The PDK used here is IHP SG13G2 with a modified .lib file: the timing, capacitance and power values were changed, while the .lef, .gds and wire RC files are unchanged. All results below are for the modified .lib, and differ from what the original PDK gives.

## src/rtl/tproc_pkg.sv

```systemverilog
`default_nettype none
// =====================================================================
// Module : tproc_pkg
// Brief  : Shared opcodes, widths and dispatcher FSM encoding.
// Rev    : 1.0
// =====================================================================
package tproc_pkg;

  localparam int ADDR_W  = 16;
  localparam int INSTR_W = 64;
  localparam int IDX_W   = 5;

  localparam logic [7:0] OP_NOP  = 8'h00;
  localparam logic [7:0] OP_LD_W = 8'h01;
  localparam logic [7:0] OP_CMP  = 8'h02;
  localparam logic [7:0] OP_ST   = 8'h03;
  localparam logic [7:0] OP_LD_F = 8'h04;
  localparam logic [7:0] OP_HALT = 8'hFF;

  typedef enum logic [2:0] {
    ST_IDLE     = 3'd0,
    ST_REQ      = 3'd1,
    ST_RECV     = 3'd2,
    ST_DISPATCH = 3'd3,
    ST_DONE     = 3'd4
  } state_t;

  function automatic logic [7:0] opcode_of(input logic [INSTR_W-1:0] instr);
    return instr[INSTR_W-1 -: 8];
  endfunction

endpackage
`default_nettype wire

```

## src/rtl/instr_dispatch_if.sv

```systemverilog
`default_nettype none
// =====================================================================
// Module : instr_dispatch_if
// Brief  : Control, fetch and unit-handshake bundle of the dispatcher.
// Rev    : 1.0
// =====================================================================
interface instr_dispatch_if;
  import tproc_pkg::*;

  logic               start;
  logic [ADDR_W-1:0]  base_addr;
  logic [ADDR_W-1:0]  fetch_addr;
  logic               fetch_enable;
  logic [INSTR_W-1:0] in_instr;
  logic [IDX_W-1:0]   in_instr_addr;
  logic               in_instr_valid;
  logic               ld_valid;
  logic               ld_ready;
  logic               cp_valid;
  logic               cp_ready;
  logic               st_valid;
  logic               st_ready;
  logic [INSTR_W-1:0] disp_instr;
  logic               busy;
  logic               done;
  logic               err_overflow;
  logic               err_opcode;

  modport master (
    output start, base_addr, in_instr, in_instr_addr, in_instr_valid,
           ld_ready, cp_ready, st_ready,
    input  fetch_addr, fetch_enable, ld_valid, cp_valid, st_valid,
           disp_instr, busy, done, err_overflow, err_opcode
  );

  modport slave (
    input  start, base_addr, in_instr, in_instr_addr, in_instr_valid,
           ld_ready, cp_ready, st_ready,
    output fetch_addr, fetch_enable, ld_valid, cp_valid, st_valid,
           disp_instr, busy, done, err_overflow, err_opcode
  );

endinterface
`default_nettype wire

```

## src/rtl/instr_fifo.sv

```systemverilog
`default_nettype none
// =====================================================================
// Module : instr_fifo
// Brief  : Synchronous instruction buffer with flush; push/pop may coincide.
// Rev    : 1.0
// =====================================================================
module instr_fifo #(
  parameter int DEPTH = 16,
  parameter int WIDTH = 64
) (
  input  wire logic             clk,
  input  wire logic             rst,
  input  wire logic             i_push,
  input  wire logic [WIDTH-1:0] i_data,
  input  wire logic             i_pop,
  input  wire logic             i_flush,
  output logic      [WIDTH-1:0] o_data,
  output logic                  o_full,
  output logic                  o_empty
);

  localparam int AW = $clog2(DEPTH);

  logic [WIDTH-1:0] r_mem [DEPTH];
  logic [AW-1:0]    r_wr_ptr;
  logic [AW-1:0]    r_rd_ptr;
  logic [AW:0]      r_count;
  logic             w_do_push;
  logic             w_do_pop;

  assign o_full    = (r_count == (AW+1)'(DEPTH));
  assign o_empty   = (r_count == '0);
  assign o_data    = r_mem[r_rd_ptr];
  // A pop in the same cycle frees the slot a push into a full buffer needs
  assign w_do_pop  = i_pop && !o_empty;
  assign w_do_push = i_push && (!o_full || w_do_pop);

  always_ff @(posedge clk) begin
    if (w_do_push) begin
      r_mem[r_wr_ptr] <= i_data;
    end
  end

  always_ff @(posedge clk) begin
    if (rst || i_flush) begin
      r_wr_ptr <= '0;
      r_rd_ptr <= '0;
      r_count  <= '0;
    end else begin
      if (w_do_push) begin
        r_wr_ptr <= r_wr_ptr + AW'(1);
      end
      if (w_do_pop) begin
        r_rd_ptr <= r_rd_ptr + AW'(1);
      end
      case ({w_do_push, w_do_pop})
        2'b10:   r_count <= r_count + (AW+1)'(1);
        2'b01:   r_count <= r_count - (AW+1)'(1);
        default: r_count <= r_count;
      endcase
    end
  end

endmodule
`default_nettype wire

```

## src/rtl/instr_dispatch.sv

```systemverilog
`default_nettype none
// =====================================================================
// Module : instr_dispatch
// Brief  : Fetches instruction bursts and dispatches them in order to units.
// Rev    : 1.0
// =====================================================================
module instr_dispatch
  import tproc_pkg::*;
#(
  parameter int FIFO_DEPTH = 16,
  parameter int BURST_LEN  = 16
) (
  input wire logic         clk,
  input wire logic         rst,
  instr_dispatch_if.slave  bus
);

  localparam int CW = (BURST_LEN > 1) ? $clog2(BURST_LEN) : 1;

  state_t             r_state;
  state_t             w_state_nxt;
  logic [ADDR_W-1:0]  r_fetch_addr;
  logic [CW-1:0]      r_beat_cnt;
  logic               r_err_overflow;
  logic               r_err_opcode;

  logic [INSTR_W-1:0] w_head;
  logic [7:0]         w_op;
  logic               w_full;
  logic               w_empty;
  logic               w_push;
  logic               w_pop;
  logic               w_flush;
  logic               w_ld_valid;
  logic               w_cp_valid;
  logic               w_st_valid;
  logic               w_bad_op;
  logic               w_overflow;
  logic               w_last_beat;
  logic               w_disp_active;
  logic               w_unused;

  // Beat index is informational; beats are buffered in arrival order
  assign w_unused      = ^bus.in_instr_addr;
  assign w_op          = opcode_of(w_head);
  assign w_last_beat   = (r_beat_cnt == CW'(BURST_LEN - 1));
  assign w_disp_active = (r_state == ST_DISPATCH) && !w_empty;

  instr_fifo #(
    .DEPTH (FIFO_DEPTH),
    .WIDTH (INSTR_W)
  ) u_fifo (
    .clk     (clk),
    .rst     (rst),
    .i_push  (w_push),
    .i_data  (bus.in_instr),
    .i_pop   (w_pop),
    .i_flush (w_flush),
    .o_data  (w_head),
    .o_full  (w_full),
    .o_empty (w_empty)
  );

  always_ff @(posedge clk) begin
    if (rst) begin
      r_state <= ST_IDLE;
    end else begin
      r_state <= w_state_nxt;
    end
  end

  always_comb begin
    w_state_nxt = r_state;
    w_push      = 1'b0;
    w_pop       = 1'b0;
    w_flush     = 1'b0;
    w_ld_valid  = 1'b0;
    w_cp_valid  = 1'b0;
    w_st_valid  = 1'b0;
    w_bad_op    = 1'b0;
    w_overflow  = 1'b0;
    case (r_state)
      ST_IDLE: begin
        if (bus.start) begin
          w_state_nxt = ST_REQ;
        end
      end
      ST_REQ: begin
        w_state_nxt = ST_RECV;
      end
      ST_RECV: begin
        if (bus.in_instr_valid) begin
          w_push     = !w_full;
          w_overflow = w_full;
          if (w_last_beat) begin
            w_state_nxt = ST_DISPATCH;
          end
        end
      end
      ST_DISPATCH: begin
        if (w_empty) begin
          w_state_nxt = ST_REQ;
        end else begin
          case (w_op)
            OP_LD_F, OP_LD_W: begin
              w_ld_valid = 1'b1;
              w_pop      = bus.ld_ready;
            end
            OP_CMP: begin
              w_cp_valid = 1'b1;
              w_pop      = bus.cp_ready;
            end
            OP_ST: begin
              w_st_valid = 1'b1;
              w_pop      = bus.st_ready;
            end
            OP_NOP: begin
              w_pop = 1'b1;
            end
            OP_HALT: begin
              w_pop       = 1'b1;
              w_flush     = 1'b1;
              w_state_nxt = ST_DONE;
            end
            default: begin
              w_pop    = 1'b1;
              w_bad_op = 1'b1;
            end
          endcase
        end
      end
      ST_DONE: begin
        w_state_nxt = ST_IDLE;
      end
      default: begin
        w_state_nxt = ST_IDLE;
      end
    endcase
  end

  always_ff @(posedge clk) begin
    if (rst) begin
      r_fetch_addr   <= '0;
      r_beat_cnt     <= '0;
      r_err_overflow <= 1'b0;
      r_err_opcode   <= 1'b0;
    end else begin
      if ((r_state == ST_IDLE) && bus.start) begin
        r_fetch_addr   <= bus.base_addr;
        r_err_overflow <= 1'b0;
        r_err_opcode   <= 1'b0;
      end
      if ((r_state == ST_RECV) && bus.in_instr_valid) begin
        r_beat_cnt <= w_last_beat ? '0 : r_beat_cnt + CW'(1);
      end
      // Buffer drained without a halt: fetch the next sequential burst
      if ((r_state == ST_DISPATCH) && w_empty) begin
        r_fetch_addr <= r_fetch_addr + ADDR_W'(BURST_LEN);
      end
      if (w_overflow) begin
        r_err_overflow <= 1'b1;
      end
      if (w_bad_op) begin
        r_err_opcode <= 1'b1;
      end
    end
  end

  assign bus.fetch_addr   = r_fetch_addr;
  assign bus.fetch_enable = (r_state == ST_REQ);
  assign bus.busy         = (r_state != ST_IDLE);
  assign bus.done         = (r_state == ST_DONE);
  assign bus.ld_valid     = w_ld_valid;
  assign bus.cp_valid     = w_cp_valid;
  assign bus.st_valid     = w_st_valid;
  assign bus.disp_instr   = w_disp_active ? w_head : '0;
  assign bus.err_overflow = r_err_overflow;
  assign bus.err_opcode   = r_err_opcode;

endmodule
`default_nettype wire
```

## src/flat_wrapper.sv

```systemverilog
// flat-port wrapper written by rule: the top's interface ports become plain ports
module instr_dispatch_flat import tproc_pkg::*;
#(
  parameter int FIFO_DEPTH = 16,
  parameter int BURST_LEN  = 16
)
  (clk, rst, bus_start, bus_base_addr, bus_in_instr, bus_in_instr_addr, bus_in_instr_valid, bus_ld_ready, bus_cp_ready, bus_st_ready, bus_fetch_addr, bus_fetch_enable, bus_ld_valid, bus_cp_valid, bus_st_valid, bus_disp_instr, bus_busy, bus_done, bus_err_overflow, bus_err_opcode);
  instr_dispatch_if bus_i ();
  input wire logic clk;
  input wire logic rst;
  input wire logic [$bits(bus_i.start)-1:0] bus_start;
  input wire logic [$bits(bus_i.base_addr)-1:0] bus_base_addr;
  input wire logic [$bits(bus_i.in_instr)-1:0] bus_in_instr;
  input wire logic [$bits(bus_i.in_instr_addr)-1:0] bus_in_instr_addr;
  input wire logic [$bits(bus_i.in_instr_valid)-1:0] bus_in_instr_valid;
  input wire logic [$bits(bus_i.ld_ready)-1:0] bus_ld_ready;
  input wire logic [$bits(bus_i.cp_ready)-1:0] bus_cp_ready;
  input wire logic [$bits(bus_i.st_ready)-1:0] bus_st_ready;
  output wire logic [$bits(bus_i.fetch_addr)-1:0] bus_fetch_addr;
  output wire logic [$bits(bus_i.fetch_enable)-1:0] bus_fetch_enable;
  output wire logic [$bits(bus_i.ld_valid)-1:0] bus_ld_valid;
  output wire logic [$bits(bus_i.cp_valid)-1:0] bus_cp_valid;
  output wire logic [$bits(bus_i.st_valid)-1:0] bus_st_valid;
  output wire logic [$bits(bus_i.disp_instr)-1:0] bus_disp_instr;
  output wire logic [$bits(bus_i.busy)-1:0] bus_busy;
  output wire logic [$bits(bus_i.done)-1:0] bus_done;
  output wire logic [$bits(bus_i.err_overflow)-1:0] bus_err_overflow;
  output wire logic [$bits(bus_i.err_opcode)-1:0] bus_err_opcode;
  assign bus_i.start = bus_start;
  assign bus_i.base_addr = bus_base_addr;
  assign bus_i.in_instr = bus_in_instr;
  assign bus_i.in_instr_addr = bus_in_instr_addr;
  assign bus_i.in_instr_valid = bus_in_instr_valid;
  assign bus_i.ld_ready = bus_ld_ready;
  assign bus_i.cp_ready = bus_cp_ready;
  assign bus_i.st_ready = bus_st_ready;
  assign bus_fetch_addr = bus_i.fetch_addr;
  assign bus_fetch_enable = bus_i.fetch_enable;
  assign bus_ld_valid = bus_i.ld_valid;
  assign bus_cp_valid = bus_i.cp_valid;
  assign bus_st_valid = bus_i.st_valid;
  assign bus_disp_instr = bus_i.disp_instr;
  assign bus_busy = bus_i.busy;
  assign bus_done = bus_i.done;
  assign bus_err_overflow = bus_i.err_overflow;
  assign bus_err_opcode = bus_i.err_opcode;
  instr_dispatch #(.FIFO_DEPTH(FIFO_DEPTH), .BURST_LEN(BURST_LEN)) u_core (.clk(clk), .rst(rst), .bus(bus_i));
endmodule
```

## config.mk

```make
export PLATFORM = ihp-sg13g2
export DESIGN_NAME = instr_dispatch_flat
export DESIGN_NICKNAME = d
export VERILOG_FILES = /design/src/rtl/tproc_pkg.sv /design/src/rtl/instr_dispatch_if.sv /design/src/rtl/instr_fifo.sv /design/src/rtl/instr_dispatch.sv /design/src/flat_wrapper.sv
export SDC_FILE = /design/constraint.sdc
export NUM_CORES = 1
export LEC_CHECK = 0
export ABC_CLOCK_PERIOD_IN_PS = 3000
export BUFFER_PORTS_ARGS = -buffer_cell sg13g2_buf_4
export CORE_UTILIZATION = 25
export DETAILED_ROUTE_END_ITERATION = 6
export LIB_FILES = /design/modified/sg13g2_stdcell_typ_1p20V_25C.lib
export PLACE_DENSITY = 0.46
export SETUP_SLACK_MARGIN = 0.2
export SYNTH_ARGS = -nofsm -noshare
export SYNTH_HDL_FRONTEND = slang
export SYNTH_SLANG_ARGS = --single-unit
```

## constraint.sdc

```tcl
create_clock -name clk -period 3 [get_ports clk]
set_input_delay 0.9 -clock clk [delete_from_list [all_inputs] [get_ports clk]]
set_output_delay 0.9 -clock clk [all_outputs]
set_load 0.02 [all_outputs]
```

## ihp-sg13g2_excerpts/config.mk

```make
# Some lines of ihp-sg13g2/config.mk
# The design's config.mk overrides what is set with ?=.
export DONT_USE_CELLS += \
sg13g2_lgcp_1 \
sg13g2_sighold \
sg13g2_slgcp_1 \
sg13g2_dfrbp_2
export IO_PLACER_V ?= Metal2
export IO_PLACER_H ?= Metal3
export CORE_MARGIN ?= 17.5
export PLACE_DENSITY ?= 0.65
export MIN_ROUTING_LAYER    ?= Metal2
export MAX_ROUTING_LAYER    ?= Metal5
```

## ihp-sg13g2_excerpts/tech.lef

```lef
# Some lines of ihp-sg13g2/lef/sg13g2_tech.lef
LAYER Metal2
  TYPE ROUTING ;
  DIRECTION VERTICAL ;
  PITCH 0.48 ;
  WIDTH 0.20 ;
END Metal2
LAYER Metal3
  TYPE ROUTING ;
  DIRECTION HORIZONTAL ;
  PITCH 0.42 ;
  WIDTH 0.20 ;
END Metal3
LAYER Metal4
  TYPE ROUTING ;
  DIRECTION VERTICAL ;
  PITCH 0.48 ;
  WIDTH 0.20 ;
END Metal4
LAYER Metal5
  TYPE ROUTING ;
  DIRECTION HORIZONTAL ;
  PITCH 0.42 ;
  WIDTH 0.20 ;
END Metal5
# Some lines of ihp-sg13g2/lef/sg13g2_stdcell.lef
SITE CoreSite
  CLASS CORE ;
  SIZE 0.48 BY 3.78 ;
END CoreSite
```

## ihp-sg13g2_excerpts/setRC.tcl

```tcl
# Some lines of ihp-sg13g2/setRC.tcl
# kohm/um and pF/um, for estimates until the routed wires are extracted.
set_layer_rc -layer Metal2 -resistance 2.53519E-03 -capacitance 1.69121E-04
set_layer_rc -layer Metal3 -resistance 1.54329E-03 -capacitance 1.82832E-04
set_layer_rc -layer Metal4 -resistance 6.31424E-04 -capacitance 1.66454E-04
set_layer_rc -layer Metal5 -resistance 6.84051E-04 -capacitance 8.57431E-05
set_wire_rc -signal -resistance 2.07259E-03 -capacitance 1.73072E-04
set_wire_rc -clock -resistance 2.48603E-03 -capacitance 1.44812E-04
```

## ihp-sg13g2_excerpts/modified/cells.lib

```liberty
/* Modified .lib (not the original IHP SG13G2 values) */
/* Excerpt of the modified library that the flow read. It holds, for a selection of cell families,
   the type with the most instances after synthesis (run 1). Some cells of the worst setup path
   after synthesis (run 1) are included. Some of that path's arcs have their delay table, with only
   the index points near the path's slews and loads. Of an arc's conditions, only those that set its
   delay on the path are kept. The other tables are samples, cut to their first index points. Other
   cells, attributes and tables are omitted. */
/* /design/modified/sg13g2_stdcell_typ_1p20V_25C.lib (modified) */
library (sg13g2_stdcell_typ_1p20V_25C) {
  delay_model : table_lookup;
  capacitive_load_unit (1,pf);
  leakage_power_unit : "1pW";
  time_unit : "1ns";
  voltage_unit : "1V";
  input_threshold_pct_fall : 50;
  input_threshold_pct_rise : 50;
  nom_voltage : 1.2;
  output_threshold_pct_fall : 50;
  output_threshold_pct_rise : 50;
  slew_lower_threshold_pct_fall : 20;
  slew_lower_threshold_pct_rise : 20;
  slew_upper_threshold_pct_fall : 80;
  slew_upper_threshold_pct_rise : 80;
  power_lut_template (POWER_7x7ds1) {
    variable_1 : input_transition_time;
    variable_2 : total_output_net_capacitance;
  }
  lu_table_template (TIMING_DELAY_7x7ds1) {
    variable_1 : input_net_transition;
    variable_2 : total_output_net_capacitance;
  }
  power_lut_template (passive_POWER_7x1ds1) {
    variable_1 : input_transition_time;
  }
  cell (sg13g2_a21oi_1) {
    area : 9.072;
    cell_leakage_power : 76.6996;
    pin (Y) {
      direction : "output";
      function : "!((A1*A2)+B1)";
      timing () {
        related_pin : "A1";
        timing_sense : negative_unate;
        timing_type : combinational;
        cell_rise (TIMING_DELAY_7x7ds1) {
          index_1 ("0.0186, 0.0966, 0.174");
          index_2 ("0.001, 0.0234");
          values ( \
            "0.0342444, 0.130453", \
            "0.0530329, 0.154148", \
            "0.0633177, 0.17407" \
          );
        }
      }
    }
    pin (A1) {
      direction : "input";
      capacitance : 0.00271253;
      rise_capacitance : 0.00268733;
      fall_capacitance : 0.00273773;
    }
    pin (A2) {
      direction : "input";
      capacitance : 0.00274454;
      rise_capacitance : 0.00278624;
      fall_capacitance : 0.00270284;
    }
    pin (B1) {
      direction : "input";
      capacitance : 0.00259046;
      rise_capacitance : 0.00265392;
      fall_capacitance : 0.00252701;
    }
  }
  cell (sg13g2_and2_1) {
    area : 9.072;
    cell_leakage_power : 158.251;
    pin (X) {
      direction : "output";
      function : "(A*B)";
      timing () {
        related_pin : "A";
        timing_sense : positive_unate;
        timing_type : combinational;
        cell_rise (TIMING_DELAY_7x7ds1) {
          index_1 ("0.0186, 0.0966, 0.174");
          index_2 ("0.001, 0.0234");
          values ( \
            "0.0457453, 0.0932066", \
            "0.0679562, 0.116089", \
            "0.0825316, 0.131235" \
          );
        }
      }
    }
    pin (A) {
      direction : "input";
      capacitance : 0.00213575;
      rise_capacitance : 0.00213727;
      fall_capacitance : 0.00213422;
    }
    pin (B) {
      direction : "input";
      capacitance : 0.00213034;
      rise_capacitance : 0.00217518;
      fall_capacitance : 0.0020855;
    }
  }
  cell (sg13g2_buf_1) {
    area : 7.2576;
    cell_leakage_power : 84.9441;
    pin (X) {
      direction : "output";
      function : "A";
      internal_power () {
        related_pin : "A";
        rise_power (POWER_7x7ds1) {
          index_1 ("0.0186, 0.0966, 0.174");
          index_2 ("0.001, 0.0234");
          values ( \
            "0.00611443, 0.00655313", \
            "0.00582406, 0.00618365", \
            "0.00586471, 0.0061285" \
          );
        }
      }
    }
    pin (A) {
      direction : "input";
      capacitance : 0.0014712;
      rise_capacitance : 0.00149027;
      fall_capacitance : 0.00145213;
    }
  }
  cell (sg13g2_buf_8) {
    area : 23.5872;
    pin (X) {
      direction : "output";
      function : "A";
      timing () {
        related_pin : "A";
        timing_sense : positive_unate;
        timing_type : combinational;
        cell_rise (TIMING_DELAY_7x7ds1) {
          index_1 ("0.0186, 0.0966, 0.174");
          index_2 ("0.001, 0.1872");
          values ( \
            "0.0273765, 0.0630684", \
            "0.0459025, 0.0821706", \
            "0.0579552, 0.0951854" \
          );
        }
      }
    }
    pin (A) {
      direction : "input";
      capacitance : 0.00556776;
      rise_capacitance : 0.00566075;
      fall_capacitance : 0.00547477;
    }
  }
  cell (sg13g2_dfrbpq_1) {
    area : 48.9888;
    cell_leakage_power : 638.145;
    pin (Q) {
      direction : "output";
      function : "IQ";
      timing () {
        related_pin : "CLK";
        timing_sense : non_unate;
        timing_type : rising_edge;
        cell_rise (TIMING_DELAY_7x7ds1) {
          index_1 ("0.0186, 0.0966");
          index_2 ("0.001, 0.0234");
          values ( \
            "0.0969134, 0.137365", \
            "0.120207, 0.161015" \
          );
        }
      }
    }
    pin (CLK) {
      direction : "input";
      capacitance : 0.00268659;
      rise_capacitance : 0.00288027;
      fall_capacitance : 0.00246063;
      internal_power () {
        rise_power (passive_POWER_7x1ds1) {
          index_1 ("0.0186, 0.0966");
          values ( \
            "0.0163493, 0.0157775" \
          );
        }
      }
    }
    pin (D) {
      direction : "input";
      capacitance : 0.00137703;
      rise_capacitance : 0.00136724;
      fall_capacitance : 0.00138683;
    }
    pin (RESET_B) {
      direction : "input";
      capacitance : 0.00493406;
      rise_capacitance : 0.00494369;
      fall_capacitance : 0.00492603;
    }
    ff (IQ,IQN) {
      clear : "RESET_B'";
      clocked_on : "CLK";
      next_state : "D";
    }
  }
  cell (sg13g2_inv_1) {
    area : 5.4432;
    cell_leakage_power : 49.1425;
    pin (Y) {
      direction : "output";
      function : "!(A)";
      timing () {
        related_pin : "A";
        timing_sense : negative_unate;
        timing_type : combinational;
        cell_rise (TIMING_DELAY_7x7ds1) {
          index_1 ("0.0186, 0.0966, 0.174");
          index_2 ("0.001, 0.0234");
          values ( \
            "0.0156292, 0.0645216", \
            "0.0302734, 0.096808", \
            "0.0375891, 0.122383" \
          );
        }
      }
    }
    pin (A) {
      direction : "input";
      capacitance : 0.00200722;
      rise_capacitance : 0.00204344;
      fall_capacitance : 0.001971;
    }
  }
  cell (sg13g2_mux2_1) {
    area : 18.144;
    cell_leakage_power : 295.607;
    pin (X) {
      direction : "output";
      function : "(!S*A0)+(S*A1)";
      internal_power () {
        related_pin : "S";
        rise_power (POWER_7x7ds1) {
          index_1 ("0.0186, 0.0966");
          index_2 ("0.001, 0.0234");
          values ( \
            "0.0135244, 0.0140915", \
            "0.0133883, 0.0139266" \
          );
        }
      }
    }
    pin (A0) {
      direction : "input";
      capacitance : 0.002002;
      rise_capacitance : 0.00203257;
      fall_capacitance : 0.00197142;
    }
    pin (A1) {
      direction : "input";
      capacitance : 0.00207692;
      rise_capacitance : 0.00210737;
      fall_capacitance : 0.00204647;
    }
    pin (S) {
      direction : "input";
      capacitance : 0.00363622;
      rise_capacitance : 0.00366954;
      fall_capacitance : 0.0036029;
    }
  }
  cell (sg13g2_mux4_1) {
    area : 38.1024;
    pin (X) {
      direction : "output";
      function : "(A0*(!S0*!S1))+(A1*(S0*!S1))+(A2*(!S0*S1))+(A3*(S0*S1))";
      timing () {
        related_pin : "A3";
        timing_sense : positive_unate;
        timing_type : combinational;
        cell_fall (TIMING_DELAY_7x7ds1) {
          index_1 ("0.0186, 0.0966");
          index_2 ("0.001, 0.0234");
          values ( \
            "0.132167, 0.194495", \
            "0.155716, 0.217935" \
          );
        }
      }
      timing () {
        related_pin : "S0";
        timing_sense : negative_unate;
        timing_type : combinational;
        when : "(A2 * !A3 * S1)";
        cell_fall (TIMING_DELAY_7x7ds1) {
          index_1 ("0.0186, 0.0966, 0.174");
          index_2 ("0.001, 0.0234, 0.039");
          values ( \
            "0.150023, 0.21235, 0.243324", \
            "0.18051, 0.242728, 0.273785", \
            "0.199957, 0.262108, 0.292828" \
          );
        }
      }
    }
    pin (A0) {
      direction : "input";
      capacitance : 0.00200333;
      rise_capacitance : 0.00203463;
      fall_capacitance : 0.00197202;
    }
    pin (A1) {
      direction : "input";
      capacitance : 0.00198701;
      rise_capacitance : 0.0020164;
      fall_capacitance : 0.00195764;
    }
    pin (A2) {
      direction : "input";
      capacitance : 0.00200236;
      rise_capacitance : 0.00203242;
      fall_capacitance : 0.0019723;
    }
    pin (A3) {
      direction : "input";
      capacitance : 0.00204682;
      rise_capacitance : 0.00207604;
      fall_capacitance : 0.0020176;
    }
    pin (S0) {
      direction : "input";
      capacitance : 0.00593912;
      rise_capacitance : 0.00707808;
      fall_capacitance : 0.00480017;
    }
    pin (S1) {
      direction : "input";
      capacitance : 0.003613;
      rise_capacitance : 0.00365278;
      fall_capacitance : 0.00357322;
    }
  }
  cell (sg13g2_nand2_1) {
    area : 7.2576;
    cell_leakage_power : 104.807;
    pin (Y) {
      direction : "output";
      function : "!(A*B)";
    }
    pin (A) {
      direction : "input";
      capacitance : 0.00199129;
      rise_capacitance : 0.00202007;
      fall_capacitance : 0.00196251;
    }
    pin (B) {
      direction : "input";
      capacitance : 0.0020549;
      rise_capacitance : 0.00213626;
      fall_capacitance : 0.00197354;
    }
  }
  cell (sg13g2_nand3_1) {
    area : 9.072;
    pin (Y) {
      direction : "output";
      function : "!(A*B*C)";
      timing () {
        related_pin : "B";
        timing_sense : negative_unate;
        timing_type : combinational;
        cell_fall (TIMING_DELAY_7x7ds1) {
          index_1 ("0.0186, 0.0966, 0.174");
          index_2 ("0.001, 0.0234");
          values ( \
            "0.0277237, 0.0980944", \
            "0.0412365, 0.115994", \
            "0.0501472, 0.132398" \
          );
        }
      }
    }
    pin (A) {
      direction : "input";
      capacitance : 0.00198704;
      rise_capacitance : 0.00201186;
      fall_capacitance : 0.00196222;
    }
    pin (B) {
      direction : "input";
      capacitance : 0.00207655;
      rise_capacitance : 0.00214929;
      fall_capacitance : 0.00200381;
    }
    pin (C) {
      direction : "input";
      capacitance : 0.00205563;
      rise_capacitance : 0.00213917;
      fall_capacitance : 0.00197208;
    }
  }
  cell (sg13g2_nor2_1) {
    area : 7.2576;
    cell_leakage_power : 84.582;
    pin (Y) {
      direction : "output";
      function : "!(A+B)";
      timing () {
        related_pin : "A";
        timing_sense : negative_unate;
        timing_type : combinational;
        cell_rise (TIMING_DELAY_7x7ds1) {
          index_1 ("0.0186, 0.0966, 0.174");
          index_2 ("0.001, 0.0234");
          values ( \
            "0.0364947, 0.150438", \
            "0.0570812, 0.177515", \
            "0.0682672, 0.201141" \
          );
        }
      }
    }
    pin (A) {
      direction : "input";
      capacitance : 0.00252376;
      rise_capacitance : 0.00250011;
      fall_capacitance : 0.00254742;
    }
    pin (B) {
      direction : "input";
      capacitance : 0.00242282;
      rise_capacitance : 0.002484;
      fall_capacitance : 0.00236163;
    }
  }
  cell (sg13g2_nor4_1) {
    area : 10.8864;
    pin (Y) {
      direction : "output";
      function : "!(A+B+C+D)";
      timing () {
        related_pin : "C";
        timing_sense : negative_unate;
        timing_type : combinational;
        cell_rise (TIMING_DELAY_7x7ds1) {
          index_1 ("0.0186, 0.0966");
          index_2 ("0.001, 0.0234");
          values ( \
            "0.0849393, 0.317157", \
            "0.105762, 0.339637" \
          );
        }
      }
    }
    pin (A) {
      direction : "input";
      capacitance : 0.002479;
      rise_capacitance : 0.00245049;
      fall_capacitance : 0.0025075;
    }
    pin (B) {
      direction : "input";
      capacitance : 0.00249249;
      rise_capacitance : 0.00248491;
      fall_capacitance : 0.00250006;
    }
    pin (C) {
      direction : "input";
      capacitance : 0.00246703;
      rise_capacitance : 0.00247852;
      fall_capacitance : 0.00245554;
    }
    pin (D) {
      direction : "input";
      capacitance : 0.00235105;
      rise_capacitance : 0.0024273;
      fall_capacitance : 0.00227481;
    }
  }
  cell (sg13g2_o21ai_1) {
    area : 9.072;
    cell_leakage_power : 122.841;
    pin (Y) {
      direction : "output";
      function : "!((A1+A2)*B1)";
      timing () {
        related_pin : "A1";
        timing_sense : negative_unate;
        timing_type : combinational;
        cell_rise (TIMING_DELAY_7x7ds1) {
          index_1 ("0.0186, 0.0966, 0.174");
          index_2 ("0.001, 0.0234");
          values ( \
            "0.0334207, 0.111813", \
            "0.0476741, 0.128016", \
            "0.056942, 0.141882" \
          );
        }
      }
    }
    pin (A1) {
      direction : "input";
      capacitance : 0.00246123;
      rise_capacitance : 0.00252885;
      fall_capacitance : 0.00239361;
    }
    pin (A2) {
      direction : "input";
      capacitance : 0.00243864;
      rise_capacitance : 0.0025751;
      fall_capacitance : 0.00230217;
    }
    pin (B1) {
      direction : "input";
      capacitance : 0.00234303;
      rise_capacitance : 0.00240872;
      fall_capacitance : 0.00227734;
    }
  }
  cell (sg13g2_or2_1) {
    area : 9.072;
    cell_leakage_power : 78.1286;
    pin (X) {
      direction : "output";
      function : "(A+B)";
      timing () {
        related_pin : "A";
        timing_sense : positive_unate;
        timing_type : combinational;
        cell_rise (TIMING_DELAY_7x7ds1) {
          index_1 ("0.0186, 0.0966, 0.174");
          index_2 ("0.001, 0.0234");
          values ( \
            "0.0293107, 0.0636173", \
            "0.0486358, 0.0832146", \
            "0.0610984, 0.0961293" \
          );
        }
      }
    }
    pin (A) {
      direction : "input";
      capacitance : 0.00165406;
      rise_capacitance : 0.00164773;
      fall_capacitance : 0.00166039;
    }
    pin (B) {
      direction : "input";
      capacitance : 0.00153907;
      rise_capacitance : 0.0015738;
      fall_capacitance : 0.00150433;
    }
  }
  cell (sg13g2_tiehi) {
    area : 7.2576;
    cell_leakage_power : 37.743;
    pin (L_HI) {
      direction : "output";
      function : "1";
    }
  }
  cell (sg13g2_xor2_1) {
    area : 14.5152;
    cell_leakage_power : 162.639;
    pin (X) {
      direction : "output";
      function : "(A^B)";
      timing () {
        related_pin : "A";
        timing_sense : non_unate;
        timing_type : combinational;
        cell_rise (TIMING_DELAY_7x7ds1) {
          index_1 ("0.0186, 0.0966");
          index_2 ("0.001, 0.0234");
          values ( \
            "0.0411083, 0.133467", \
            "0.0611377, 0.156637" \
          );
        }
      }
    }
    pin (A) {
      direction : "input";
      capacitance : 0.00459622;
      rise_capacitance : 0.00465092;
      fall_capacitance : 0.0045415;
    }
    pin (B) {
      direction : "input";
      capacitance : 0.00410849;
      rise_capacitance : 0.00417342;
      fall_capacitance : 0.00404356;
    }
  }
}
```

(results with the modified .lib)
Word level (Yosys, flattened, before mapping)
Memories as Yosys holds them, arrays and structs flattened. A register that Yosys moved wholly into a read port is not among the register bits.
Index checks and enable logic that the tools add are counted.
{"block": "op_classes", "shifts": 0, "bitwise_logic": 0, "div_mod_pow": 0, "eq_ne": 17, "n_reduce_logical": 21, "n_addsub": 6, "n_mux": 40, "n_mul": 0, "order_cmp": 0}
{"operator": "64-bit two-way mux", "count": 1}
{"operator": "16-bit two-way mux", "count": 2}
{"operator": "1-bit two-way mux", "count": 26}
{"operator": "16-bit by 5-bit adder with 16-bit output (second input constant)", "count": 1}
{"operator": "8-bit by 2-bit == test with 1-bit output (second input constant)", "count": 2}
{"operator": "3-bit two-way mux", "count": 5}
{"operator": "4-bit by 1-bit adder with 4-bit output (second input constant)", "count": 3}
{"operator": "4-bit two-way mux", "count": 3}
{"operator": "3-bit one-hot mux with 4 select lines", "count": 1}
{"operator": "5-bit one-hot mux with 2 select lines", "count": 1}
{"operator": "8-bit by 1-bit == test with 1-bit output (second input constant)", "count": 1}
{"operator": "8-bit by 3-bit == test with 1-bit output (second input constant)", "count": 1}
{"operator": "8-bit == test (second input constant)", "count": 1}
{"operator": "8-bit zero test", "count": 1}
{"operator": "2-bit nonzero test", "count": 4}
{"operator": "3-bit by 2-bit == test with 1-bit output (second input constant)", "count": 2}
{"operator": "1-bit logical AND", "count": 6}
{"operator": "6-bit OR reduction", "count": 1}
{"operator": "5-bit by 1-bit adder with 5-bit output (second input constant)", "count": 1}
{"operator": "5-bit == test (second input constant)", "count": 1}
{"operator": "5-bit zero test", "count": 1}
{"operator": "5-bit by 1-bit subtractor with 5-bit output (second input constant)", "count": 1}
{"operator": "4-bit == test (second input constant)", "count": 1}
{"operator": "2-bit != test (second input constant)", "count": 2}
{"operator": "other kinds (13)", "count": 15}
{"block": "word_totals", "rom_bits": 0, "input_bits": 92, "register_bits": 38, "output_inout_bits": 88, "latchBits": 0, "ram_bits": 1024, "elab_cells": 93, "mem_count": 1}
{"memory": "u_core.u_fifo.r_mem", "words": 16, "word_bits": 64, "rd": 1, "rd_ports_with_merged_regs": 1, "write_ports": 1, "line": "instr_fifo.sv:24", "text": "logic [WIDTH-1:0] r_mem [DEPTH];"}

Logic depth before layout (Yosys ltp)
Gate-level depths: netlist (run 1).
{"block": "logic_depth", "word_depth": 10, "mapped_depth": 14, "ltp_nobuf": 9}

Cells and area by module
A second synthesis (run 1) with hierarchy kept.
{"block": "hier_totals", "cells_unflattened": 3095, "hier_area_um2": 89799.7}
{"mod": "instr_fifo", "seq_area_each_um2": 50997.3, "n_inst": 1, "area_each_um2": 86320.0, "cells_per_inst": 2828}
{"mod": "instr_dispatch", "seq_area_each_um2": 1224.7, "n_inst": 1, "area_each_um2": 3479.7, "cells_per_inst": 267}

Worst setup path after synthesis (run 1)
No wires, ideal clock.
{"block": "synth_timing", "path_type": "flip-flop to output port", "start": "register (tool-made name)", "end": "output port bus_ld_valid", "n_path_buf": 2, "t_arrival_ns": 0.858, "stages_incl_launch_ff": 8, "required_time_ns": 2.100, "slack_ns": 1.242, "cell_sequence": "dfrbpq_1 buf_8 buf_16 mux4_1 mux4_1 nor2_1 nand3_1 nor4_1"}
{"item": "end: declaration", "line": "flat_wrapper.sv:21", "text": "output wire logic [$bits(bus_i.ld_valid)-1:0] bus_ld_valid;"}

Cells and area after synthesis (run 1), for the excerpt's cell types
{"cell_type": "dfrbpq_1", "count": 1066, "total_area_um2": 52222.1}
{"cell_type": "mux2_1", "count": 1044, "total_area_um2": 18942.3}
{"cell_type": "mux4_1", "count": 318, "total_area_um2": 12116.6}
{"cell_type": "buf_1", "count": 261, "total_area_um2": 1894.2}
{"cell_type": "and2_1", "count": 76, "total_area_um2": 689.5}
{"cell_type": "nor2_1", "count": 45, "total_area_um2": 326.6}
{"cell_type": "nand2_1", "count": 28, "total_area_um2": 203.2}
{"cell_type": "buf_8", "count": 27, "total_area_um2": 636.9}
{"cell_type": "a21oi_1", "count": 22, "total_area_um2": 199.6}
{"cell_type": "o21ai_1", "count": 21, "total_area_um2": 190.5}
{"cell_type": "inv_1", "count": 18, "total_area_um2": 98.0}
{"cell_type": "nand3_1", "count": 15, "total_area_um2": 136.1}
{"cell_type": "xor2_1", "count": 7, "total_area_um2": 101.6}
{"cell_type": "or2_1", "count": 6, "total_area_um2": 54.4}
{"cell_type": "nor4_1", "count": 3, "total_area_um2": 32.7}
{"cell_type": "tiehi", "count": 1, "total_area_um2": 7.3}
{"cell_type": "types not in the excerpt (21)", "count": 212, "total_area_um2": 2637.8}
{"cell_type": "all cells", "count": 3170, "total_area_um2": 90489.2}

Slew, load and delay along the worst setup path after synthesis (run 1)
No wires, ideal clock.
{"block": "synth_launch", "path_type": "flip-flop to output port", "launch_clk_at_ns": 0.0000}
{"cell_type": "dfrbpq_1", "pins": "CLK->Q", "edges": "rise->rise", "in_slew_ns": 0.0000, "fanout": 1, "load_pF": 0.0057, "arc_delay_ns": 0.0998}
{"cell_type": "buf_8", "pins": "A->X", "edges": "rise->rise", "in_slew_ns": 0.0217, "fanout": 3, "load_pF": 0.0296, "arc_delay_ns": 0.0336}
{"cell_type": "buf_16", "pins": "A->X", "edges": "rise->rise", "in_slew_ns": 0.0139, "fanout": 9, "load_pF": 0.0637, "arc_delay_ns": 0.0324}
{"cell_type": "mux4_1", "pins": "S0->X", "edges": "rise->fall", "in_slew_ns": 0.0144, "fanout": 1, "load_pF": 0.0020, "arc_delay_ns": 0.1512}
{"cell_type": "mux4_1", "pins": "A3->X", "edges": "fall->fall", "in_slew_ns": 0.0274, "fanout": 3, "load_pF": 0.0066, "arc_delay_ns": 0.1505}
{"cell_type": "nor2_1", "pins": "A->Y", "edges": "fall->rise", "in_slew_ns": 0.0382, "fanout": 2, "load_pF": 0.0043, "arc_delay_ns": 0.0587}
{"cell_type": "nand3_1", "pins": "B->Y", "edges": "rise->fall", "in_slew_ns": 0.0499, "fanout": 2, "load_pF": 0.0048, "arc_delay_ns": 0.0454}
{"cell_type": "nor4_1", "pins": "C->Y", "edges": "fall->rise", "in_slew_ns": 0.0349, "fanout": 1, "load_pF": 0.0200, "arc_delay_ns": 0.2866}
{"block": "synth_path_end", "t_arrival_ns": 0.8581, "required_time_ns": 2.1000, "slack_ns": 1.2419}

(results with the modified .lib)
==> results of run 1 <==
==> kinds of logic (layout without fill, tap and decap cells) <==
group	after synthesis	in the layout
AO/OA/AOI/OAI	67	67
XOR/XNOR	9	9
other	1	1066
AND/OR/NAND/NOR	233	233
multiplexers	1362	1362
flip-flops	1066	1066
buffers and inverters	432	844
==> Yosys cell counts <==
library cell  count  area share
dfrbpq_1       1066        0.58
mux2_1         1044        0.21
mux4_1          318        0.13
buf_1           261       0.021
and2_1           76      0.0076
buf_4            72       0.012
buf_2            50      0.0050
nor2_1           45      0.0036
nand2_1          28      0.0022
buf_8            27      0.0070
a21oi_1          22      0.0022
o21ai_1          21      0.0021
inv_1            18      0.0011
nand3_1          15      0.0015
nor3_1           14      0.0014
a22oi_1          10      0.0012
nand2b_1          9     0.00090
nor2b_1           8     0.00080
a221oi_1          7      0.0011
xor2_1            7      0.0011
a21o_1            6     0.00084
nand3b_1          6     0.00084
nand4_1           6     0.00072
or2_1             6     0.00060
and3_1            5     0.00070
nor3_2            4     0.00072
buf_16            3      0.0015
nor4_1            3     0.00036
or3_1             3     0.00042
nor2b_2           2     0.00028
xnor2_1           2     0.00032
a21oi_2           1     0.00016
inv_4             1     0.00012
nor2_2            1     0.00012
nor4_2            1     0.00024
or4_1             1     0.00016
tiehi             1    0.000080
==> worst max-delay path, cell delays in order (launching register included) <==
cell and delay (ps):
dfrbpq_1 210, buf_1 100, buf_1 110, buf_1 120, buf_1 130, buf_1 140
buf_1 130, mux4_1 210, mux4_1 160, and2_1 50, buf_4 40
==> metal layers <==
layer | part of all wire | up-vias | routed length [um] | GRT usage
Metal1 | - | 14651 | - | -
Metal2 | 0.49 | 12400 | 91500 | 0.125
Metal3 | 0.50 | 74 | 93200 | 0.107
Metal4 | 0.0017 | 0 | 309 | 0
Metal5 | 0 | - | 0 | 0
==> registers in the layout, indices dropped and copies added (netlist names), named ones only <==
name                     flops
u_core.r_beat_cnt            4
u_core.u_fifo.r_wr_ptr       4
u_core.bus.err_opcode        1
u_core.u_fifo.r_count        5
u_core.r_state               3
u_core.u_fifo.r_rd_ptr       4
u_core.u_fifo.r_mem       1024
u_core.bus.err_overflow      1
u_core.bus.fetch_addr       16
==> per-stage QoR <==
stage	hold WS, ps	power (mW)	cell area [um^2]	setup slack, ps	instances
3_5_place_dp	169	31.9	99900	459	4451
6_report	168	45.9	109000	533	4647
5_1_grt	181	46.9	109000	308	4647
4_1_cts	172	46.1	109000	380	4647
2_1_floorplan	189	31.4	98200	1240	4235
3_3_place_gp	170	31.9	99900	483	4451
==> path summary, 6_finish.rpt <==
path	slack, ps	endpoint	from	cells past startpoint
worst max register to register	1290	u_core.u_fifo.r_mem[8][40]$_DFFE_PP_	u_core.r_state[2]$_SDFFE_PP0P_	8
worst min-delay path	170	u_core.bus.fetch_addr[2]$_SDFFE_PP0P_	u_core.bus.fetch_addr[2]$_SDFFE_PP0P_	2
worst max-delay path	530	bus_disp_instr[3]	flop	10
worst min register to register	170	u_core.bus.fetch_addr[2]$_SDFFE_PP0P_	u_core.bus.fetch_addr[2]$_SDFFE_PP0P_	2
==> cell type report <==
| cell class | instances | area, um^2 |
|---|---|---|
| Fill cell | 22655 | 250000 |
| Sequential cell | 1066 | 52200 |
| Multi-Input combinational cell | 1671 | 34000 |
| Clock buffer | 195 | 8790 |
| Tie cell | 1066 | 7740 |
| Timing Repair Buffer | 629 | 5860 |
| Inverter | 19 | 109 |
| Clock inverter | 1 | 10.9 |
==> report_power, final <==
part,internal [mW],switching [mW]
logic,1.31,0.704
registers,29.6,0.134
clock network,10.1,4.09
==> impl_metrics.json, run 1 <==
{
  "globalRoute.totalOverflow": 0,
  "max_slew_margin": 0.701,
  "cts.reportedPaths.clkPinSlew_ps": 10,
  "routedWlPerCell_um": 39.8,
  "grt_pass1_wl_um": 265000,
  "final_min_period_over_clock_period": 0.822,
  "post-cts-setup-buffer-count": 0,
  "final_hold_viol_count": 0,
  "outcome": "complete, no violations",
  "cts.repair.resized": 0,
  "cts_root_buffer": "buf_16",
  "achievable-frequency_mhz": 405,
  "timing.final.max_slew_violations": 0,
  "ant_nets": 0,
  "dr_total_vias": 27125,
  "grt_pass1_vias": 31006,
  "layout.cells.most_common_list": "dfrbpq_1 (1066), tiehi (1066), mux2_1 (1044)",
  "peak_supply_drop_mv": 5.02,
  "timing_worst_setup_path_type": "reg2out",
  "grt_antenna_before_repair": 0,
  "dr.first_iter.drc_count": 743,
  "cp.required_ps": 2100,
  "cp-start-kind": "flop",
  "clock_latency_ps": 160,
  "flow.area_growth_from_synthesis_pct": 20.1,
  "worst-endpoint-arrival_ps": 1570,
  "post_drt_via_cell_ratio": 5.84,
  "largest_net_degree_at_the_start_of_global_routing": 9,
  "yosys_cell_types": 37,
  "gp_congestion": 0.454,
  "nNetsFinal": 4720,
  "grt_setup_unrepaired": "no",
  "critPathCaptureType": "output pin",
  "cts_max_level": 5,
  "place.detailed.hpwl_um": 136000,
  "synth_comb_area_leader": "multiplexers",
  "globalRouteTotalUtil": 0.0579,
  "fanout_violations": 0,
  "diodes": 0,
  "floorplan.core_area_um2": 359000,
  "power.leakage_nw": 11200,
  "routed_wl_um": 185000,
  "tritoncts": "built",
  "utilization": 0.303,
  "cts_max_path_buffers": 4,
  "setup-tns-final_ps": 0,
  "fin_skew_ps": 6.19,
  "hold_path.class": "reg2reg",
  "final_layout_size_suffix_gt1_frac": 0.0859,
  "synthesized_area_fraction_occupied_by_ao_oa_aoi_and_oai_cells": 0.00764,
  "number_of_buffers_created_by_cts": 175,
  "setup_viol": 0,
  "yosysWarnings": 1,
  "synthesis.area_um2": 90500,
  "post_synth_inst_count": 3170,
  "worst-slew-pin-transition_ps": 750,
  "cts_sinks": 1066,
  "count_of_inserted_tapcells": 0,
  "synth.yosys.seq_area_share": 0.577,
  "portBuffers": 174,
  "post_synth_xor_area_fraction": 0.00144,
  "finalCriticalPeriod_ps": 2470,
  "placementRows": 158,
  "seq_cells_post_synth": 1066,
  "remaining_drc_errors": 0,
  "crit_fanout": 8,
  "chip_height_um": 637,
  "syn_avg_cell_area_um2": 28.5,
  "effective_utilization_at_floorplan": 0.252,
  "fp.dieW_um": 637,
  "timing.max_cap.violations": 0,
  "synthMuxAreaShare": 0.343,
  "die_area_um2": 405000,
  "postCtsHoldBufs": 0,
  "yosys.area_share.simple": 0.0233,
  "power-per-cell-area_nw_per_um2": 422,
  "num_io_pins": 180,
  "detailedRoute.firstPassIterationCount": 4
}
(Power assumes the default switching activity.)
==> inputs of run 2 (changes only) <==
--- a/config.mk
+++ b/config.mk
@@ -5,12 +5,12 @@
 export SDC_FILE = /design/constraint.sdc
 export NUM_CORES = 1
 export LEC_CHECK = 0
-export ABC_CLOCK_PERIOD_IN_PS = 3000
+export ABC_CLOCK_PERIOD_IN_PS = 2270
 export BUFFER_PORTS_ARGS = -buffer_cell sg13g2_buf_4
 export CORE_UTILIZATION = 25
 export DETAILED_ROUTE_END_ITERATION = 6
 export LIB_FILES = /design/modified/sg13g2_stdcell_typ_1p20V_25C.lib
-export PLACE_DENSITY = 0.46
+export PLACE_DENSITY = 0.47
 export SETUP_SLACK_MARGIN = 0.2
 export SYNTH_ARGS = -nofsm -noshare
 export SYNTH_HDL_FRONTEND = slang
==> constraint.sdc (replaced) <==
create_clock -name clk -period 2.27 [get_ports clk]
set_input_delay 0.681 -clock clk [delete_from_list [all_inputs] [get_ports clk]]
set_output_delay 0.681 -clock clk [all_outputs]
set_load 0.02 [all_outputs]
(results with the modified .lib)
==> impl_metrics.json, run 2 (synthesis results as in run 1) <==
{
  "layout.cells.most_common_list": "tiehi (1066), dfrbpq_1 (1064), mux2_1 (1044)",
  "metal2Wirelength_um": 93800,
  "cts_sinks": 1066,
  "largest_net_degree_at_the_start_of_global_routing": 9,
  "routedWlPerCell_um": 39.7,
  "place.detailed.hpwl_um": 134000,
  "critical_path.max_stage_delay_ps": 220,
  "cp.required_ps": 1590,
  "placementRows": 158,
  "chip_height_um": 637,
  "tritoncts": "built",
  "largest_reg_flops": 1024,
  "fin_skew_ps": 9.53,
  "postCtsHoldBufs": 0,
  "routed_wl_um": 186000,
  "globalRoute.totalOverflow": 0,
  "worst-slew-pin-transition_ps": 680,
  "grt_antenna_before_repair": 0,
  "detailedRoute.firstPassIterationCount": 4,
  "dr_total_vias": 27416,
  "floorplan.core_area_um2": 359000,
  "final_hold_viol_count": 0,
  "worst-endpoint-arrival_ps": 1230,
  "globalRouteTotalUtil": 0.0583,
  "cts_max_path_buffers": 4,
  "placed_cells_incl_taps": 4466,
  "effective_utilization_at_floorplan": 0.252,
  "setup-tns-final_ps": 0,
  "max_slew_margin": 0.729,
  "final_min_period_over_clock_period": 0.843,
  "finalCriticalPeriod_ps": 1910,
  "cts_max_level": 5,
  "clock_latency_ps": 170,
  "count_of_inserted_tapcells": 0,
  "remaining_drc_errors": 0,
  "slowest_stage": "mux4_1",
  "number_of_buffers_created_by_cts": 176,
  "num_io_pins": 180,
  "power-per-cell-area_nw_per_um2": 559,
  "cts_root_buffer": "buf_16",
  "whs_ps": 170,
  "timing_worst_setup_path_type": "reg2out",
  "fanout_violations": 0,
  "grt_pass1_vias": 31004,
  "fp.dieW_um": 637,
  "critPathCaptureType": "output pin",
  "crit_fanout": 8,
  "setup_viol": 0,
  "die_area_um2": 405000,
  "gp_congestion": 0.458,
  "route.metal4.wl_um": 371,
  "portBuffers": 174,
  "grt_setup_unrepaired": "yes",
  "grt_pass1_wl_um": 266000,
  "post_drt_via_cell_ratio": 5.85,
  "flow.area_growth_from_synthesis_pct": 20.8,
  "final_layout_size_suffix_gt1_frac": 0.105,
  "cp-start-kind": "flop",
  "nNetsFinal": 4751,
  "achievable-frequency_mhz": 523,
  "cts.reportedPaths.clkPinSlew_ps": 10,
  "outcome": "complete, no violations",
  "hold_path.class": "reg2reg",
  "power.leakage_nw": 11200,
  "ant_nets": 0,
  "regMostFlops": "u_core.u_fifo.r_mem",
  "timing.final.max_slew_violations": 0,
  "cp_cell_sequence": "buf_1 -> buf_1 -> mux4_1 -> mux2_1 -> xor2_1 -> mux2_1 -> inv_1 -> nor4_1 -> buf_4",
  "layout.cells.most_common": "tiehi",
  "timing.max_cap.violations": 0,
  "rrSetupSlack_ps": 690,
  "layout.cells.non_filler": 4684,
  "peak_supply_drop_mv": 6.72,
  "top_layer": "Metal4",
  "dr.first_iter.drc_count": 847,
  "detailroute.wirelength.metal3_um": 91900
}
==> run 2: cell count changes in the layout (fill, tap and decap cells not counted), moves of 2 or more <==
cell	change
dfrbpq_1	-2
buf_16	+4
buf_4	+4
buf_1	-51
buf_2	+78
dfrbpq_2	+2
==> run 2: report_power, final <==
group          switching (mW)  internal [mW]
clock                    5.49           13.6
combinational           0.955           1.76
sequential              0.177           39.1
==> run 2: final cells by class <==
cell class,instances,area [um^2]
flip-flops and latches,1066,52200
inverters,19,109
clock inverters,3,39.9
multi-input cells,1671,34000
repair buffers,659,6240
fillers,22580,250000
tie cells,1066,7740
clock buffers,199,8960
diodes,1,5.44
==> run 2: per-layer routing <==
metal,vias to the layer above,global-route usage
Metal1,14736,-
Metal2,12620,0.129
Metal3,60,0.105
Metal4,0,0
Metal5,-,0
==> run 2: path summary, 6_finish.rpt <==
path | from | end | depth (start not counted)
worst max-delay path | flop | bus_ld_valid | 9
worst min register to register | u_core.bus.fetch_addr[3]$_SDFFE_PP0P_ | u_core.bus.fetch_addr[3]$_SDFFE_PP0P_ | 2
worst max register to register | u_core.r_state[2]$_SDFFE_PP0P_ | u_core.u_fifo.r_mem[14][30]$_DFFE_PP_ | 8
worst min-delay path | u_core.bus.fetch_addr[3]$_SDFFE_PP0P_ | u_core.bus.fetch_addr[3]$_SDFFE_PP0P_ | 2
==> run 2: through the flow <==
stage / power, mW / setup slack (ps) / instance area, um^2 / util
after floorplan: 41.4 / 731 / 98200 / -
after global placement: 42.1 / 102 / 100000 / 0.279
after detailed placement: 42.1 / 102 / 100000 / 0.279
after CTS: 61.3 / 150 / 109000 / 0.304
after global routing: 62.4 / 194 / 109000 / 0.305
final: 61.1 / 357 / 109000 / 0.305
==> run 2: critical path: cells and delay by family (launching register included) <==
family | cells | cell delay [ps]
simple gates | 1 | 110
xor+xnor | 1 | 60
mux | 3 | 440
flops | 1 | 160
buf+inv | 4 | 290
==> run 2: repair_timing <==
action,CTS,global route
cloned,0,0
setup endpoints to repair,49,36
gates resized for setup,19,20
pin swaps,0,2
setup buffers,8,7
==> inputs of run 3 (changes only) <==
--- a/config.mk
+++ b/config.mk
@@ -5,12 +5,12 @@
 export SDC_FILE = /design/constraint.sdc
 export NUM_CORES = 1
 export LEC_CHECK = 0
-export ABC_CLOCK_PERIOD_IN_PS = 2270
+export ABC_CLOCK_PERIOD_IN_PS = 1900
 export BUFFER_PORTS_ARGS = -buffer_cell sg13g2_buf_4
 export CORE_UTILIZATION = 25
 export DETAILED_ROUTE_END_ITERATION = 6
 export LIB_FILES = /design/modified/sg13g2_stdcell_typ_1p20V_25C.lib
-export PLACE_DENSITY = 0.47
+export PLACE_DENSITY = 0.46
 export SETUP_SLACK_MARGIN = 0.2
 export SYNTH_ARGS = -nofsm -noshare
 export SYNTH_HDL_FRONTEND = slang
==> constraint.sdc (replaced) <==
create_clock -name clk -period 1.9 [get_ports clk]
set_input_delay 0.57 -clock clk [delete_from_list [all_inputs] [get_ports clk]]
set_output_delay 0.57 -clock clk [all_outputs]
set_load 0.02 [all_outputs]
(results with the modified .lib)
==> impl_metrics.json, run 3 (synthesis results as in run 1) <==
{
  "ff_latch_area_um2": 52200,
  "dr_total_vias": 27617,
  "grt_pass1_vias": 31325,
  "critical_path.top_delay_family": "multiplexers",
  "grt_antenna_before_repair": 1,
  "largest_reg_flops": 1024,
  "cp_cell_sequence": "buf_1 -> buf_8 -> buf_16 -> mux4_1 -> mux4_1 -> buf_2 -> nor2_2 -> nand3_1 -> nor3_2 -> nor2b_2 -> buf_4",
  "multiInputGateArea_um2": 34000,
  "finalCriticalPeriod_ps": 1680,
  "layout.cells.most_common": "tiehi",
  "hold_path.class": "reg2reg",
  "layout.cells.non_filler": 4760,
  "power-per-cell-area_nw_per_um2": 652,
  "die_area_um2": 405000,
  "grt_setup_unrepaired": "yes",
  "flow.area_growth_from_synthesis_pct": 24.0,
  "cp-start-kind": "flop",
  "utilization": 0.313,
  "place.detailed.hpwl_um": 138000,
  "cts_sinks": 1066,
  "post_drt_via_cell_ratio": 5.80,
  "detailroute.wirelength.metal3_um": 95100,
  "largest_net_degree_at_the_start_of_global_routing": 9,
  "routed_wl_um": 188000,
  "globalRouteTotalUtil": 0.0587,
  "critical_path.max_stage_delay_ps": 160,
  "timing.max_cap.violations": 0,
  "floorplan.core_area_um2": 359000,
  "clock_latency_ps": 170,
  "crit_fanout": 5,
  "globalRoute.totalOverflow": 0,
  "remaining_drc_errors": 0,
  "power.leakage_nw": 11100,
  "diodes": 0,
  "placementRows": 158,
  "grt_pass1_wl_um": 269000,
  "slowest_stage": "mux4_1",
  "nNetsFinal": 4825,
  "detailedRoute.firstPassIterationCount": 4,
  "tritoncts": "built",
  "layout.cells.most_common_list": "tiehi (1066), dfrbpq_1 (1063), mux2_1 (1043)",
  "routedWlPerCell_um": 39.6,
  "placed_cells_incl_taps": 4491,
  "critPathCaptureType": "output pin",
  "metal2Wirelength_um": 92800,
  "crit-reg2reg-launch": "u_core.r_state[2]$_SDFFE_PP0P_",
  "number_of_buffers_created_by_cts": 176,
  "dr.first_iter.drc_count": 807,
  "fin_area_um2": 112000,
  "timing_worst_setup_path_type": "reg2out",
  "worst-endpoint-arrival_ps": 1110,
  "outcome": "complete, no violations",
  "ant_nets": 0,
  "max_slew_margin": 0.892,
  "gp_congestion": 0.455,
  "cts_max_level": 5,
  "setup-tns-final_ps": 0,
  "final.fill_count": 22474,
  "chip_height_um": 637,
  "setup_viol": 0,
  "final_min_period_over_clock_period": 0.882,
  "min-delay-start": "u_core.bus.fetch_addr[1]$_SDFFE_PP0P_",
  "fin_skew_ps": 6.02,
  "cp.required_ps": 1330,
  "cts_max_path_buffers": 4,
  "portBuffers": 174,
  "post-layout-total-power_mw": 73.2,
  "fp.dieW_um": 637,
  "regMostFlops": "u_core.u_fifo.r_mem",
  "achievable-frequency_mhz": 597,
  "effective_utilization_at_floorplan": 0.252,
  "peak_supply_drop_mv": 11.2,
  "cts_root_buffer": "buf_16",
  "cts.reportedPaths.clkPinSlew_ps": 10,
  "dpl_cell_area_um2": 100000,
  "worst_path_most_repeated_cell": "mux4_1",
  "final_layout_size_suffix_gt1_frac": 0.129,
  "final_hold_viol_count": 0,
  "fanout_violations": 0,
  "worst-slew-pin-transition_ps": 271,
  "timing.final.max_slew_violations": 0,
  "count_of_inserted_tapcells": 0,
  "num_io_pins": 180,
  "timing.critical_path.buf_inv": 5,
  "route.metal4.wl_um": 350
}
-- run 3: changes by cell type in the layout (fill, tap and decap cells not counted), sizes merged --
cell,before,now
antennanp,1,0
buf,858,937
inv,22,20
-- run 3: metrics by stage --
step | setup WS, ps | hold slack (ps)
3_3_place_gp | 88.3 | 169
3_5_place_dp | 102 | 166
4_1_cts | 97.4 | 169
5_1_grt | 68.3 | 173
2_1_floorplan | 472 | 189
6_report | 224 | 167
-- run 3: worst min-delay path: stages (launching register included) --
cell and delay [ps]:
dfrbpq_1 100, nand2_1 20, a21oi_1 30
-- run 3: layout make-up --
cell class,count,area share
Sequential cell,1066,0.466
Clock inverter,1,0.000162
Inverter,19,0.000987
Clock buffer,204,0.0807
Multi-Input combinational cell,1671,0.303
Tie cell,1066,0.0690
Timing Repair Buffer,733,0.0802
-- run 3: path summary, 6_finish.rpt --
check,end,slack (ps),cells past startpoint
worst min register to register,u_core.bus.fetch_addr[1]$_SDFFE_PP0P_,170,2
worst min-delay path,u_core.bus.fetch_addr[1]$_SDFFE_PP0P_,170,2
worst max register to register,u_core.u_fifo.r_mem[5][9]$_DFFE_PP_,580,9
worst max-delay path,bus_cp_valid,220,11
-- run 3: power by group --
group / switching (mW) / internal (mW)
combinational: 1.17 / 2.13
clock: 6.56 / 16.4
sequential: 0.208 / 46.7
-- run 3: what timing repair did --
| action | 4_1_cts | 5_1_grt |
|---|---|---|
| hold endpoints to repair | 0 | 0 |
| setup buffers | 22 | 42 |
| pin swaps | 14 | 27 |
| hold buffers | 0 | 0 |
| resized for setup | 202 | 125 |
| setup endpoints to repair | 64 | 58 |
-- run 3: routing by layer --
metal	part of all wire	GRT usage
Metal2	0.49	0.126
Metal3	0.51	0.109
Metal4	0.0019	0
Metal5	0	0
